## config.mk

```make
export PLATFORM = asap7
export DESIGN_NAME = request_unit
export DESIGN_NICKNAME = d
export VERILOG_FILES = /design/src/rtl/request_unit.sv
export SDC_FILE = /design/constraint.sdc
export NUM_CORES = 1
export LEC_CHECK = 0
export BUFFER_PORTS_ARGS = -buffer_cell BUFx2_ASAP7_75t_R
export CAP_MARGIN = 10
export CORE_UTILIZATION = 35
export CORNER = TC
export CTS_BUF_LIST = BUFx16f_ASAP7_75t_R
export CTS_CLUSTER_DIAMETER = 50
export DETAILED_ROUTE_END_ITERATION = 12
export HOLD_SLACK_MARGIN = 3.0
export PLACE_DENSITY = 0.58
export RECOVER_POWER = 100
export SYNTH_ARGS = -nofsm -noshare
export SYNTH_HDL_FRONTEND = slang
export SYNTH_SLANG_ARGS = --single-unit
```

## constraint.sdc

```tcl
# times in ps, capacitances in fF
create_clock -name CLK -period 880 [get_ports CLK]
set_input_delay 44 -clock CLK [delete_from_list [all_inputs] [get_ports CLK]]
set_output_delay 44 -clock CLK [all_outputs]
set_load 0.5 [all_outputs]
```

## src/rtl/request_unit.sv

```systemverilog
// Request sequencer between the decoded control word and the memory controller.
// Runs fetch/data phases, gates the PC, and keeps halt, watchdog and retire count.
module request_unit #(
   parameter int TIMEOUT_CYCLES = 1024,
   parameter int CNT_W          = 32
) (
   input  logic             CLK,
   input  logic             RST,
   input  logic             cu_iREN,
   input  logic             cu_dREN,
   input  logic             cu_dWEN,
   input  logic             cu_halt,
   input  logic             ihit,
   input  logic             dhit,
   output logic             imemREN,
   output logic             dmemREN,
   output logic             dmemWEN,
   output logic             pc_en,
   output logic             halt,
   output logic             timeout,
   output logic [CNT_W-1:0] instr_count
);

   localparam int STALL_W = (TIMEOUT_CYCLES > 1) ? $clog2(TIMEOUT_CYCLES) : 1;
   localparam logic [STALL_W-1:0] STALL_MAX = STALL_W'(TIMEOUT_CYCLES - 1);

   typedef enum logic [1:0] {
      FETCH  = 2'd0,
      DATA   = 2'd1,
      HALTED = 2'd2
   } state_t;

   state_t             state;
   logic               dRenQ;
   logic               dWenQ;
   logic [STALL_W-1:0] stallCnt;

   logic inFetch;
   logic inData;
   logic fetchDone;
   logic fetchRetire;
   logic fetchMem;
   logic dataRetire;
   logic stalling;

   assign inFetch     = (state == FETCH);
   assign inData      = (state == DATA);
   assign fetchDone   = inFetch && ihit;
   assign fetchRetire = fetchDone && !cu_halt && !cu_dREN && !cu_dWEN;
   assign fetchMem    = fetchDone && !cu_halt && (cu_dREN || cu_dWEN);
   assign dataRetire  = inData && dhit;
   assign stalling    = (inFetch && !ihit) || (inData && !dhit);

   // RST gates the fetch request and commit pulse directly so neither leaks out during reset.
   assign imemREN = inFetch && cu_iREN && !RST;
   assign dmemREN = inData && dRenQ;
   assign dmemWEN = inData && dWenQ;
   assign pc_en   = (fetchRetire || dataRetire) && !RST;
   assign halt    = (state == HALTED);

   always_ff @(posedge CLK or posedge RST) begin
      if (RST) begin
         state       <= FETCH;
         dRenQ       <= 1'b0;
         dWenQ       <= 1'b0;
         stallCnt    <= '0;
         timeout     <= 1'b0;
         instr_count <= '0;
      end else begin
         case (state)
            FETCH: begin
               if (fetchDone && cu_halt) begin
                  state <= HALTED;
               end else if (fetchMem) begin
                  // A combined read+write request is treated as a write.
                  state <= DATA;
                  dWenQ <= cu_dWEN;
                  dRenQ <= cu_dREN && !cu_dWEN;
               end
            end
            DATA: begin
               if (dhit) begin
                  state <= FETCH;
                  dRenQ <= 1'b0;
                  dWenQ <= 1'b0;
               end
            end
            HALTED: begin
               state <= HALTED;
            end
            default: begin
               state <= FETCH;
            end
         endcase

         // Watchdog counter saturates at its trip point rather than wrapping.
         if (stalling) begin
            if (stallCnt == STALL_MAX) begin
               timeout <= 1'b1;
            end else begin
               stallCnt <= stallCnt + STALL_W'(1);
            end
         end else begin
            stallCnt <= '0;
         end

         if (pc_en) begin
            instr_count <= instr_count + CNT_W'(1);
         end
      end
   end

endmodule

```

== Yosys cells after proc, flatten, opt, wreduce, memory -nomap -nowiden ==
Cells that the tools add are included.

* Output and inout port bits: 38
* Input bits: 8
* Flip-flop bits (word level): 47

* Reductions and logical operators: 29
* Mux-type cells: 13
* Add/sub/neg operators: 2
* Equal/unequal tests: 8

{| class="wikitable"
|+ Operators with widths
! kind !! count
|-
| 32-bit by 1-bit adder with 32-bit output, second input constant || 1
|-
| 10-bit 2-to-1 mux || 2
|-
| 1-bit logical AND || 15
|-
| 10-bit by 1-bit adder with 10-bit output, second input constant || 1
|-
| 10-bit equality test, second input constant || 1
|-
| 1-bit zero test || 6
|-
| 2-bit 2-to-1 mux || 3
|-
| 2-bit != test, second input constant || 3
|-
| 2-bit one-hot mux with 3 select lines || 1
|-
| 1-bit 2-to-1 mux || 5
|-
| 1-bit one-hot mux with 2 select lines || 2
|-
| 2-bit AND reduction || 2
|-
| 4-bit AND reduction || 1
|-
| 1-bit logical OR || 3
|-
| 3-bit by 1-bit != test with 1-bit output, second input constant || 1
|-
| 2-bit by 1-bit equality test with 1-bit output, second input constant || 1
|-
| 2-bit equality test, second input constant || 1
|-
| 2-bit zero test || 1
|-
| 2-bit by 1-bit != test with 1-bit output, second input constant || 1
|-
| 2-bit nonzero test || 1
|}

== Depth between registers and ports, before layout ==
Gate-level depths: netlist of run 1.

* Depth in word-level cells: 7
* Mapped depth: 6
* Depth with buffers taken out: 6

== Worst setup path after synthesis of run 1 ==
No wires, ideal clock.

* Kind: register to register
* Start: register instr_count[4]
* End: register instr_count[28]
* Arrival time: 305.5 ps
* Library setup time: 24.5 ps
* Path slack: 550.0 ps
* Cell stages (with the launch flop): 6
* Path buffers: 0
* Data required time: 855.5 ps
* Cells stage by stage: DFFASRHQNx1 OR4x1 OR5x1 OR4x1 OR5x1 XNOR2x1

* Word-level cells in the longest chain between the ends: 1

{| class="wikitable"
|+ Ends and longest elaborated chain
! what !! RTL line !! RTL
|-
| from (decl) || 21 || <nowiki>output logic [CNT_W-1:0] instr_count</nowiki>
|-
| from (signal assigned) || 108 || <nowiki>instr_count <= instr_count + CNT_W'(1);</nowiki>
|-
| 32-bit by 1-bit adder with 32-bit output || 108 ||
|}

Every way passes these cells.
A chain may end at the register's enable or synchronous reset.

== Worst setup path in the final report of run 1 ==
* Start: register state[1]
* End: output port pc_en

* Word-level cells in the longest chain between the ends: 7
* Elaborated cells on any way between the ends: 9
* Classes of those cells: 1 x eq/ne; 8 x reduce/logical

{| class="wikitable"
|+ Ends and longest elaborated chain
! what !! RTL line !! RTL
|-
| from (decl) || 33 || <nowiki>state_t state;</nowiki>
|-
| from (signal assigned) || 63 || <nowiki>state <= FETCH;</nowiki>
|-
| from (signal assigned) || 73 || <nowiki>state <= HALTED;</nowiki>
|-
| from (signal assigned) || 76 || <nowiki>state <= DATA;</nowiki>
|-
| 2-bit zero test || 46 || <nowiki>assign inFetch = (state == FETCH);</nowiki>
|-
| 1-bit logical AND || 48 || <nowiki>assign fetchDone = inFetch && ihit;</nowiki>
|-
| 1-bit logical AND (3 in a row) || 49 || <nowiki>assign fetchRetire = fetchDone && !cu_halt && !cu_dREN && !cu_dWEN;</nowiki>
|-
| 1-bit logical OR (*) || 58 || <nowiki>assign pc_en = (fetchRetire || dataRetire) && !RST;</nowiki>
|-
| 1-bit logical AND (*) || 58 ||
|-
| to (decl) || 18 || <nowiki>output logic pc_en,</nowiki>
|}

Mark *: on every way between the ends. The rest lies on a longest branch, timed or not.

==> metrics.txt, run 1 <==
total track usage 0.05401; Setup CP Type reg2out; I/O pins 46; Syn Std Cell Area 36.95 um2; Starting Density 0.3624; Hold Path Cell Cnt 3; fmax roughly 2600 MHz; Die ar. 150.7 um2; Synth area leaders DFFASRHQNx1, XNOR2x2, INVx1; slew margin rel. -0.2369; measured slew at the worst slew-check pin between 300 and 400 ps; share of post-route cells with drive strength above 1 0.3009; Worst Setup Start Kind register; Mean Syn Cell Area 0.1508 um2; Top Usage Layer GRT M2; Global Route M2 Usage 0.1309; largest net degree at the start of global routing 49; Slew Limit Fails 49; endpoint class of the critical path output port; worst hold path startpoint cu_dWEN; RePlAce Congestion between 0.5 and 0.6; core area a little over 100 um2; leading area contributor after synthesis DFFASRHQNx1; cts hold-fix bufs 0; PnR worst setup slack 502.1 ps; DRC 0; clock skew between 2 and 3 ps; FF-to-FF Start instr_count[3]; Detail Route Antenna Nets 0; Placed Cells incl. Taps a little over 400; sw frac 0.2710; # H-tree levels 2; final setup violation count 0; postcts setup bufs 0; DR WL/cell ~1.6 um; # diodes 0; GR Util M3 0.09923; synth unique cells 25; first-pass GRT wire length between 1 and 1.5 mm; Post-DP HPWL around 500 um; period utilisation layout 0.4294; YS warnings 1; Post-CTS Resized 0; first drt pass iteration count 4; Tot Pwr around 0.14 mW; CTS sink count 47; port bufs 45; RSZ-0062 raised after global routing no; Synth-to-Final Area Change 23.99%; NumNets Final around 350; Post-Syn Instances ~250; status finished with violations; min Tclk post-route about 380 ps; r2r setup slk a little over 500 ps; vias per cell between 5 and 6; DRT M2 WL 275 um; Seq/Total Area, Yosys 0.4822; CP required 836 ps; Comb power frac 0.140; drt total wl between 600 and 700 um; total CTS buffers 5; arrival time worst endpoint 334 ps; die width between 10 and 15 um; area share of the leading cell type in the synthesized netlist 0.4822; final non-filler cell total a little over 400; vias in the first global route about 2,300; Sum Neg Setup Slack 0 ps; maximum vdd drop between 1 and 1.5 mV; Flop pwr share 0.405; Min-Delay Path Class in2reg; GR Overflow Total 0; worst skew pair latency slightly above 40 ps; drt first-iter violations just under 60; pre-CTS setup slack between 500 and 600 ps; M4 Use GR 0.01436; PwrDens slightly above 3000 mW/mm2; Max Root-Sink Buffers 2; Max Fanout on Critical Path 19; NetSw ~0.038 mW; Pleak about 32 nW; Synth Register Bits 47; clk slew on worst S/H paths 12 ps; violated checks slew limit; M3 WL post-DR approximately 300 um; CTS Root Cell BUFx16f; CTS tree done; hold path endpoint dRenQ; routed wl M4 42 um; row count 37; via count 2,429; max cap viols 0; WHS about 34 ps; die height between 10 and 15 um; reg2reg path depth 5; part of the power in the clock network 0.455; FF-to-FF End instr_count[28]; Filler cells approximately 560; Pint about 0.10 mW; Final Hold Vio Count 0
[per-layer routing]
| metal | up-vias | share of wire |
|---|---|---|
| M6 | 0 | 0 |
| M2 | 1357 | 0.42 |
| M7 | - | 0 |
| M3 | 92 | 0.46 |
| M4 | 30 | 0.065 |
| M5 | 0 | 0.045 |
| M1 | 950 | - |
[registers in the layout, indices dropped and copies added, names as in the netlist]
| register | count |
|---|---|
| instr_count | 32 |
| stallCnt | 10 |
| state | 2 |
| dRenQ | 1 |
| dWenQ | 1 |
| timeout | 1 |
[worst max path at each step]
| stage | startpoint | to | slack [ps] | cells past startpoint |
|---|---|---|---|---|
| final | state[1] | pc_en | 502 | 5 |
| after global routing | state[1] | pc_en | 483 | 5 |
| after CTS | state[1] | pc_en | 516 | 5 |
| after detailed placement | instr_count[3] | instr_count[28] | 520 | 5 |
| after global placement | instr_count[3] | instr_count[28] | 524 | 5 |
| after floorplan | instr_count[4] | instr_count[28] | 550 | 5 |
[cells by family (layout without fill, tap and decap cells)]
group                  Yosys count  count (layout)  synth area share
XOR/XNOR                        35              35            0.1535
other                            1              47          0.001184
flip-flops                      47              47            0.4822
AO/OA/AOI/OAI                   20              20           0.05762
buffers and inverters           50              98           0.06275
AND/OR/NAND/NOR                 92              92            0.2427
[through the flow]
step	cell area, um2	util
final	45.81	0.4493
after global routing	45.81	0.4493
after CTS	45.84	0.4496
after detailed placement	44.12	0.4327
after global placement	44.12	0.4327
after floorplan	38.96	-
[placed cells by master (no fill, tap or decap), drive strengths merged]
cell       instances
OR5               11
OR3               17
TIEHI             47
XNOR2             32
AOI21              2
AND2              10
OR2                3
AND4               6
NAND2              9
OA21               4
INV               48
AOI211             1
AND5               1
NOR3               3
BUF               50
NOR2               9
AO21              11
AO211              1
OR4               18
AND3               5
DFFASRHQN         47
XOR2               3
OA211              1
[area by class of cell]
cell class,instances,area (um2),area share
sequential,47,17.82,0.3889
multi-input combinational,147,16.77,0.3660
timing repair buffer,45,3.281,0.07161
tap,74,2.158,0.04710
tie,47,2.056,0.04488
inverter,46,2.012,0.04392
clock buffer,5,1.604,0.03501
clock inverter,2,0.1166,0.002546
[power by group through the flow]
stage                     Combinational [mW]  Sequential [mW]  Clock, mW
after detailed placement              0.0197           0.0572          0
after floorplan                       0.0145           0.0564          0
after global placement                0.0195           0.0571          0
final                                 0.0195           0.0564     0.0634
after CTS                             0.0197           0.0563     0.0642
after global routing                  0.0209           0.0568     0.0659
[worst max-delay path, cell delays in order (launching register included)]
cell	delay (ps)
DFFASRHQNx1	79
INVx1	37
OR4x1	52
AND2x2	48
INVx1	45
BUFx2	30
[cell usage after synthesis]
cell type    number
XOR2x2            3
XNOR2x2          28
AND3x1            5
OR2x2             3
AND5x1            1
OA211x2           1
AO21x1           11
BUFx2             4
DFFASRHQNx1      47
AOI21x1           2
XNOR2x1           4
INVx2             1
NAND2x1           9
NOR2x1            9
OA21x2            4
AND2x2           10
OR5x1            11
TIEHIx1           1
OR3x1            17
OR4x1            18
NOR3x1            3
AO211x2           1
AOI211x1          1
INVx1            45
AND4x1            6
No activity file was read; power rests on OpenSTA's default activity.
==> inputs of run 2 (changes only) <==
==> constraint.sdc (replaced) <==
# times in ps, capacitances in fF
create_clock -name CLK -period 370 [get_ports CLK]
set_input_delay 18.5 -clock CLK [delete_from_list [all_inputs] [get_ports CLK]]
set_output_delay 18.5 -clock CLK [all_outputs]
set_load 0.5 [all_outputs]
==> metrics.txt, run 2 (same netlist as run 1, synthesis figures left out) <==
Reg area 17.82 um2; ordered list of cells on the worst path OR4x1 > OR5x1 > OR4x1 > OR5x1 > XNOR2x1; PnR worst setup slack about 26 ps; Starting Density 0.3624; FF-to-FF Start instr_count[7]; core area between 100 and 150 um2; hold path endpoint dRenQ; reg2reg path depth 5; largest net degree at the start of global routing 48; vias per cell 5.955; final setup violation count 0; fin area between 40 and 50 um2; commonest cells after routing, fill and taps aside BUFx2, INVx1, DFFASRHQNx1, TIEHIx1, XNOR2x2; Post-DP HPWL 506.7 um; Min-Delay Path Class in2reg; FF-to-FF End instr_count[28]; WHS 8.673 ps; arrival time worst endpoint 366 ps; CTS tree done; maximum vdd drop around 2.3 mV; total track usage 0.05626; Final Hold Vio Count 0; Synth-to-Final Area Change 26.01%; CTS Root Cell BUFx16f; CP required approximately 390 ps; Area after DPL roughly 45 um2; Placed Cells incl. Taps 416; Filler cells approximately 550; drt total wl roughly 670 um; RePlAce Congestion a little over 0.5; Die ar. about 150 um2; slowest cell on the critical path DFFASRHQNx1; clock skew ~2.8 ps; area of the multi-input gates between 15 and 20 um2; I/O pins 46; worst hold path startpoint cu_dWEN; min Tclk post-route about 340 ps; clk slew on worst S/H paths between 10 and 15 ps; # diodes 0; status finished, final reports clean; max cap viols 0; Post-CTS Resized 0; Max Root-Sink Buffers 2; DR WL/cell 1.589 um; total CTS buffers 5; Top reg by flops instr_count; worst skew pair latency about 41 ps; period utilisation layout 0.9310; GR Overflow Total 0; measured slew at the worst slew-check pin 205.8 ps; endpoint class of the critical path register; NumNets Final 357; Detail Route Antenna Nets 0; RSZ-0062 raised after global routing no; r2r setup slk 26 ps; postcts setup bufs 0; via count 2,519; first drt pass iteration count 2; fmax 2903 MHz; DRC 0; die height about 12 um; # H-tree levels 2; max reg flops 32; share of post-route cells with drive strength above 1 0.3181; Largest stage delay, worst path a little over 70 ps; largest registers instr_count (32), stallCnt (10), state (2); first-pass GRT wire length about 1.1 mm; Slew Limit Fails 0; Hold Path Cell Cnt 3; pre-CTS setup slack 24.33 ps; drt first-iter violations 78; cts hold-fix bufs 0; PwrDens 7155 mW/mm2; Setup CP Type reg2reg; Worst Setup Start Kind register; Max Fanout on Critical Path 7; final non-filler cell total approximately 420; commonest non-fill, non-tap cell in the layout BUFx2; row count 37; Pleak roughly 33 nW; port bufs 45; vias in the first global route 2,381; slew margin rel. 0.3568; die width 12.27 um; CTS sink count 47; Sum Neg Setup Slack 0 ps
-- run 2: final cells by class --
| class | count | share of cell area |
|---|---|---|
| tap | 74 | 0.04635 |
| inverter | 46 | 0.04322 |
| multi-input combinational | 147 | 0.3602 |
| clock buffer | 5 | 0.03445 |
| timing repair buffer | 55 | 0.08644 |
| clock inverter | 2 | 0.002505 |
| sequential | 47 | 0.3827 |
| tie | 47 | 0.04416 |
-- run 2: through the flow --
step | power [mW] | util
after floorplan | 0.1684 | -
after global placement | 0.1844 | 0.4413
after detailed placement | 0.1851 | 0.4413
after CTS | 0.3361 | 0.4582
after global routing | 0.3447 | 0.4566
final | 0.3331 | 0.4566
-- run 2: worst max path at each step --
stage,startpoint,endpoint,cells after the start
after floorplan,instr_count[4],instr_count[28],5
after global placement,instr_count[7],instr_count[28],5
after detailed placement,instr_count[7],instr_count[28],5
after CTS,instr_count[7],instr_count[28],5
after global routing,instr_count[7],instr_count[28],5
final,instr_count[7],instr_count[28],5
-- run 2: power breakdown --
part	internal, mW	switching (mW)	leakage, nW
sequential	0.123	0.00958	7.89
clock	0.0949	0.0562	2.66
combinational	0.0244	0.0247	22.8
total	0.243	0.0905	33.4
-- run 2: per-layer routing --
layer	GRT usage	routed length (um)	share of wire
M6	0	0	0
M7	0	0	0
M2	0.1290	277	0.41
M3	0.1047	309	0.46
M4	0.01941	49	0.073
M5	0.02501	35	0.052
-- run 2: critical path: cells and delay by family, from the launching register on --
family	cells	cell delay (ps)
DFF	1	72
xor gates and xnor gates	1	15
and+or+nand+nor	4	236
==> inputs of run 3 (changes only) <==
--- a/config.mk
+++ b/config.mk
@@ -7,13 +7,15 @@
 export LEC_CHECK = 0
 export BUFFER_PORTS_ARGS = -buffer_cell BUFx2_ASAP7_75t_R
 export CAP_MARGIN = 10
+export CELL_PAD_IN_SITES_DETAIL_PLACEMENT = 0
+export CELL_PAD_IN_SITES_GLOBAL_PLACEMENT = 2
 export CORE_UTILIZATION = 35
 export CORNER = TC
 export CTS_BUF_LIST = BUFx16f_ASAP7_75t_R
 export CTS_CLUSTER_DIAMETER = 50
 export DETAILED_ROUTE_END_ITERATION = 12
 export HOLD_SLACK_MARGIN = 3.0
-export PLACE_DENSITY = 0.58
+export PLACE_DENSITY = 0.78
 export RECOVER_POWER = 100
 export SYNTH_ARGS = -nofsm -noshare
 export SYNTH_HDL_FRONTEND = slang
==> metrics.txt, run 3 (same netlist as run 1, synthesis figures left out) <==
RSZ-0062 raised after global routing no; drt total wl roughly 670 um; Filler cells 575; fmax 2959 MHz; Final Hold Vio Count 0; min Tclk post-route ~340 ps; RePlAce Congestion ~0.51; PwrDens 7230 mW/mm2; CTS sink count 47; first-pass GRT wire length 1.113 mm; max reg flops 32; port bufs 45; slew margin rel. 0.3617; max cap viols 0; CTS tree done; measured slew at the worst slew-check pin approximately 200 ps; # H-tree levels 2; FF-to-FF End instr_count[28]; Detail Route Antenna Nets 0; endpoint class of the critical path register; status finished, final reports clean; die height ~12 um; largest registers instr_count (32), stallCnt (10), state (2); Max Root-Sink Buffers 2; Pleak 33.31 nW; drt first-iter violations 39; Tot Pwr 0.3363 mW; Comb power frac 0.142; postcts setup bufs 0; Slew Limit Fails 0; total CTS buffers 5; I/O pins between 40 and 50; largest net degree at the start of global routing 48; Post-DP HPWL just over 500 um; DR WL/cell 1.581 um; Min-Delay Path Class in2reg; Starting Density 0.3624; commonest cells after routing, fill and taps aside BUFx2, DFFASRHQNx1, TIEHIx1, INVx1, XNOR2x2; commonest non-fill, non-tap cell in the layout BUFx2; core area 102.0 um2; final non-filler cell total 422; Synth-to-Final Area Change 25.89%; WHS 5.123 ps; Setup CP Type reg2reg; first drt pass iteration count 3; Placed Cells incl. Taps approximately 410; NumNets Final 355; row count 37; cts hold-fix bufs 0; arrival time worst endpoint 360 ps; GR Overflow Total 0; total track usage 0.05699; Pint around 0.24 mW; Top reg by flops instr_count; worst skew pair latency 42 ps; CTS Root Cell BUFx16f; vias per cell approximately 6.0; r2r setup slk approximately 32 ps; die width about 12 um; Sum Neg Setup Slack 0 ps; clock skew between 3 and 4 ps; via count between 2,000 and 3,000; clk slew on worst S/H paths approximately 12 ps; sw frac 0.2759; CP required between 300 and 400 ps; share of post-route cells with drive strength above 1 0.3190; period utilisation layout 0.9135; Worst Setup EP instr_count[28]; Post-CTS Resized 0; part of the power in the clock network 0.461; Die ar. roughly 150 um2; # diodes 0; Hold Path Cell Cnt 3; vias in the first global route approximately 2,400; Flop pwr share 0.397; maximum vdd drop around 3.0 mV; Max Fanout on Critical Path 7; NetSw about 0.09 mW; Worst Setup Start Kind register; Crit. Startpoint instr_count[5]; DRC 0; reg2reg path depth 5; final setup violation count 0; FF-to-FF Start instr_count[5]
run 3: power by group through the flow:
| stage | registers (mW) | clock network, mW | logic (mW) |
|---|---|---|---|
| after floorplan | 0.134 | 0 | 0.0344 |
| after global placement | 0.135 | 0 | 0.0482 |
| after detailed placement | 0.136 | 0 | 0.0484 |
| after CTS | 0.134 | 0.158 | 0.0486 |
| after global routing | 0.134 | 0.162 | 0.0510 |
| final | 0.134 | 0.155 | 0.0477 |
run 3: area by class of cell:
class | count | area [um2] | area share
tie cells | 47 | 2.056 | 0.04420
repair buffers | 53 | 3.878 | 0.08339
clock inverters | 3 | 0.2041 | 0.004389
clock buffers | 5 | 1.604 | 0.03448
inverters | 46 | 2.027 | 0.04357
multi-input cells | 147 | 16.77 | 0.3605
well taps | 74 | 2.158 | 0.04639
flip-flops and latches | 47 | 17.82 | 0.3831
run 3: per-stage QoR:
step	util	cell area, um2	setup WS, ps
2_1_floorplan	-	38.96	40.04
3_3_place_gp	0.4396	44.82	33.63
3_5_place_dp	0.4396	44.82	28.95
4_1_cts	0.4573	46.63	31.84
5_1_grt	0.4562	46.51	23.02
6_report	0.4562	46.51	32.02
run 3: layer usage:
metal  up-vias  wire length [um]  GRT usage  share of wire
M7           -                 0          0              0
M6           0                 0          0              0
M5           0                28    0.02172          0.042
M4          27                56    0.02340          0.084
M3         111               310     0.1055           0.46
M2        1416               272     0.1310           0.41
M1         967                 -          -              -
run 3: worst min path at each step:
stage	slack (ps)	endpoint	start
floorplan	30	dRenQ	cu_dWEN
global placement	50	dRenQ	cu_dWEN
detailed placement	51	dRenQ	cu_dWEN
CTS	5	dRenQ	cu_dWEN
global route	6	dRenQ	cu_dWEN
finish	5	dRenQ	cu_dWEN
run 3: worst max-delay path, stage by stage (launching register included):
cell	delay [ps]
DFFASRHQNx1	67
OR4x1	56
OR5x1	63
OR4x1	58
OR5x1	57
XNOR2x1	15
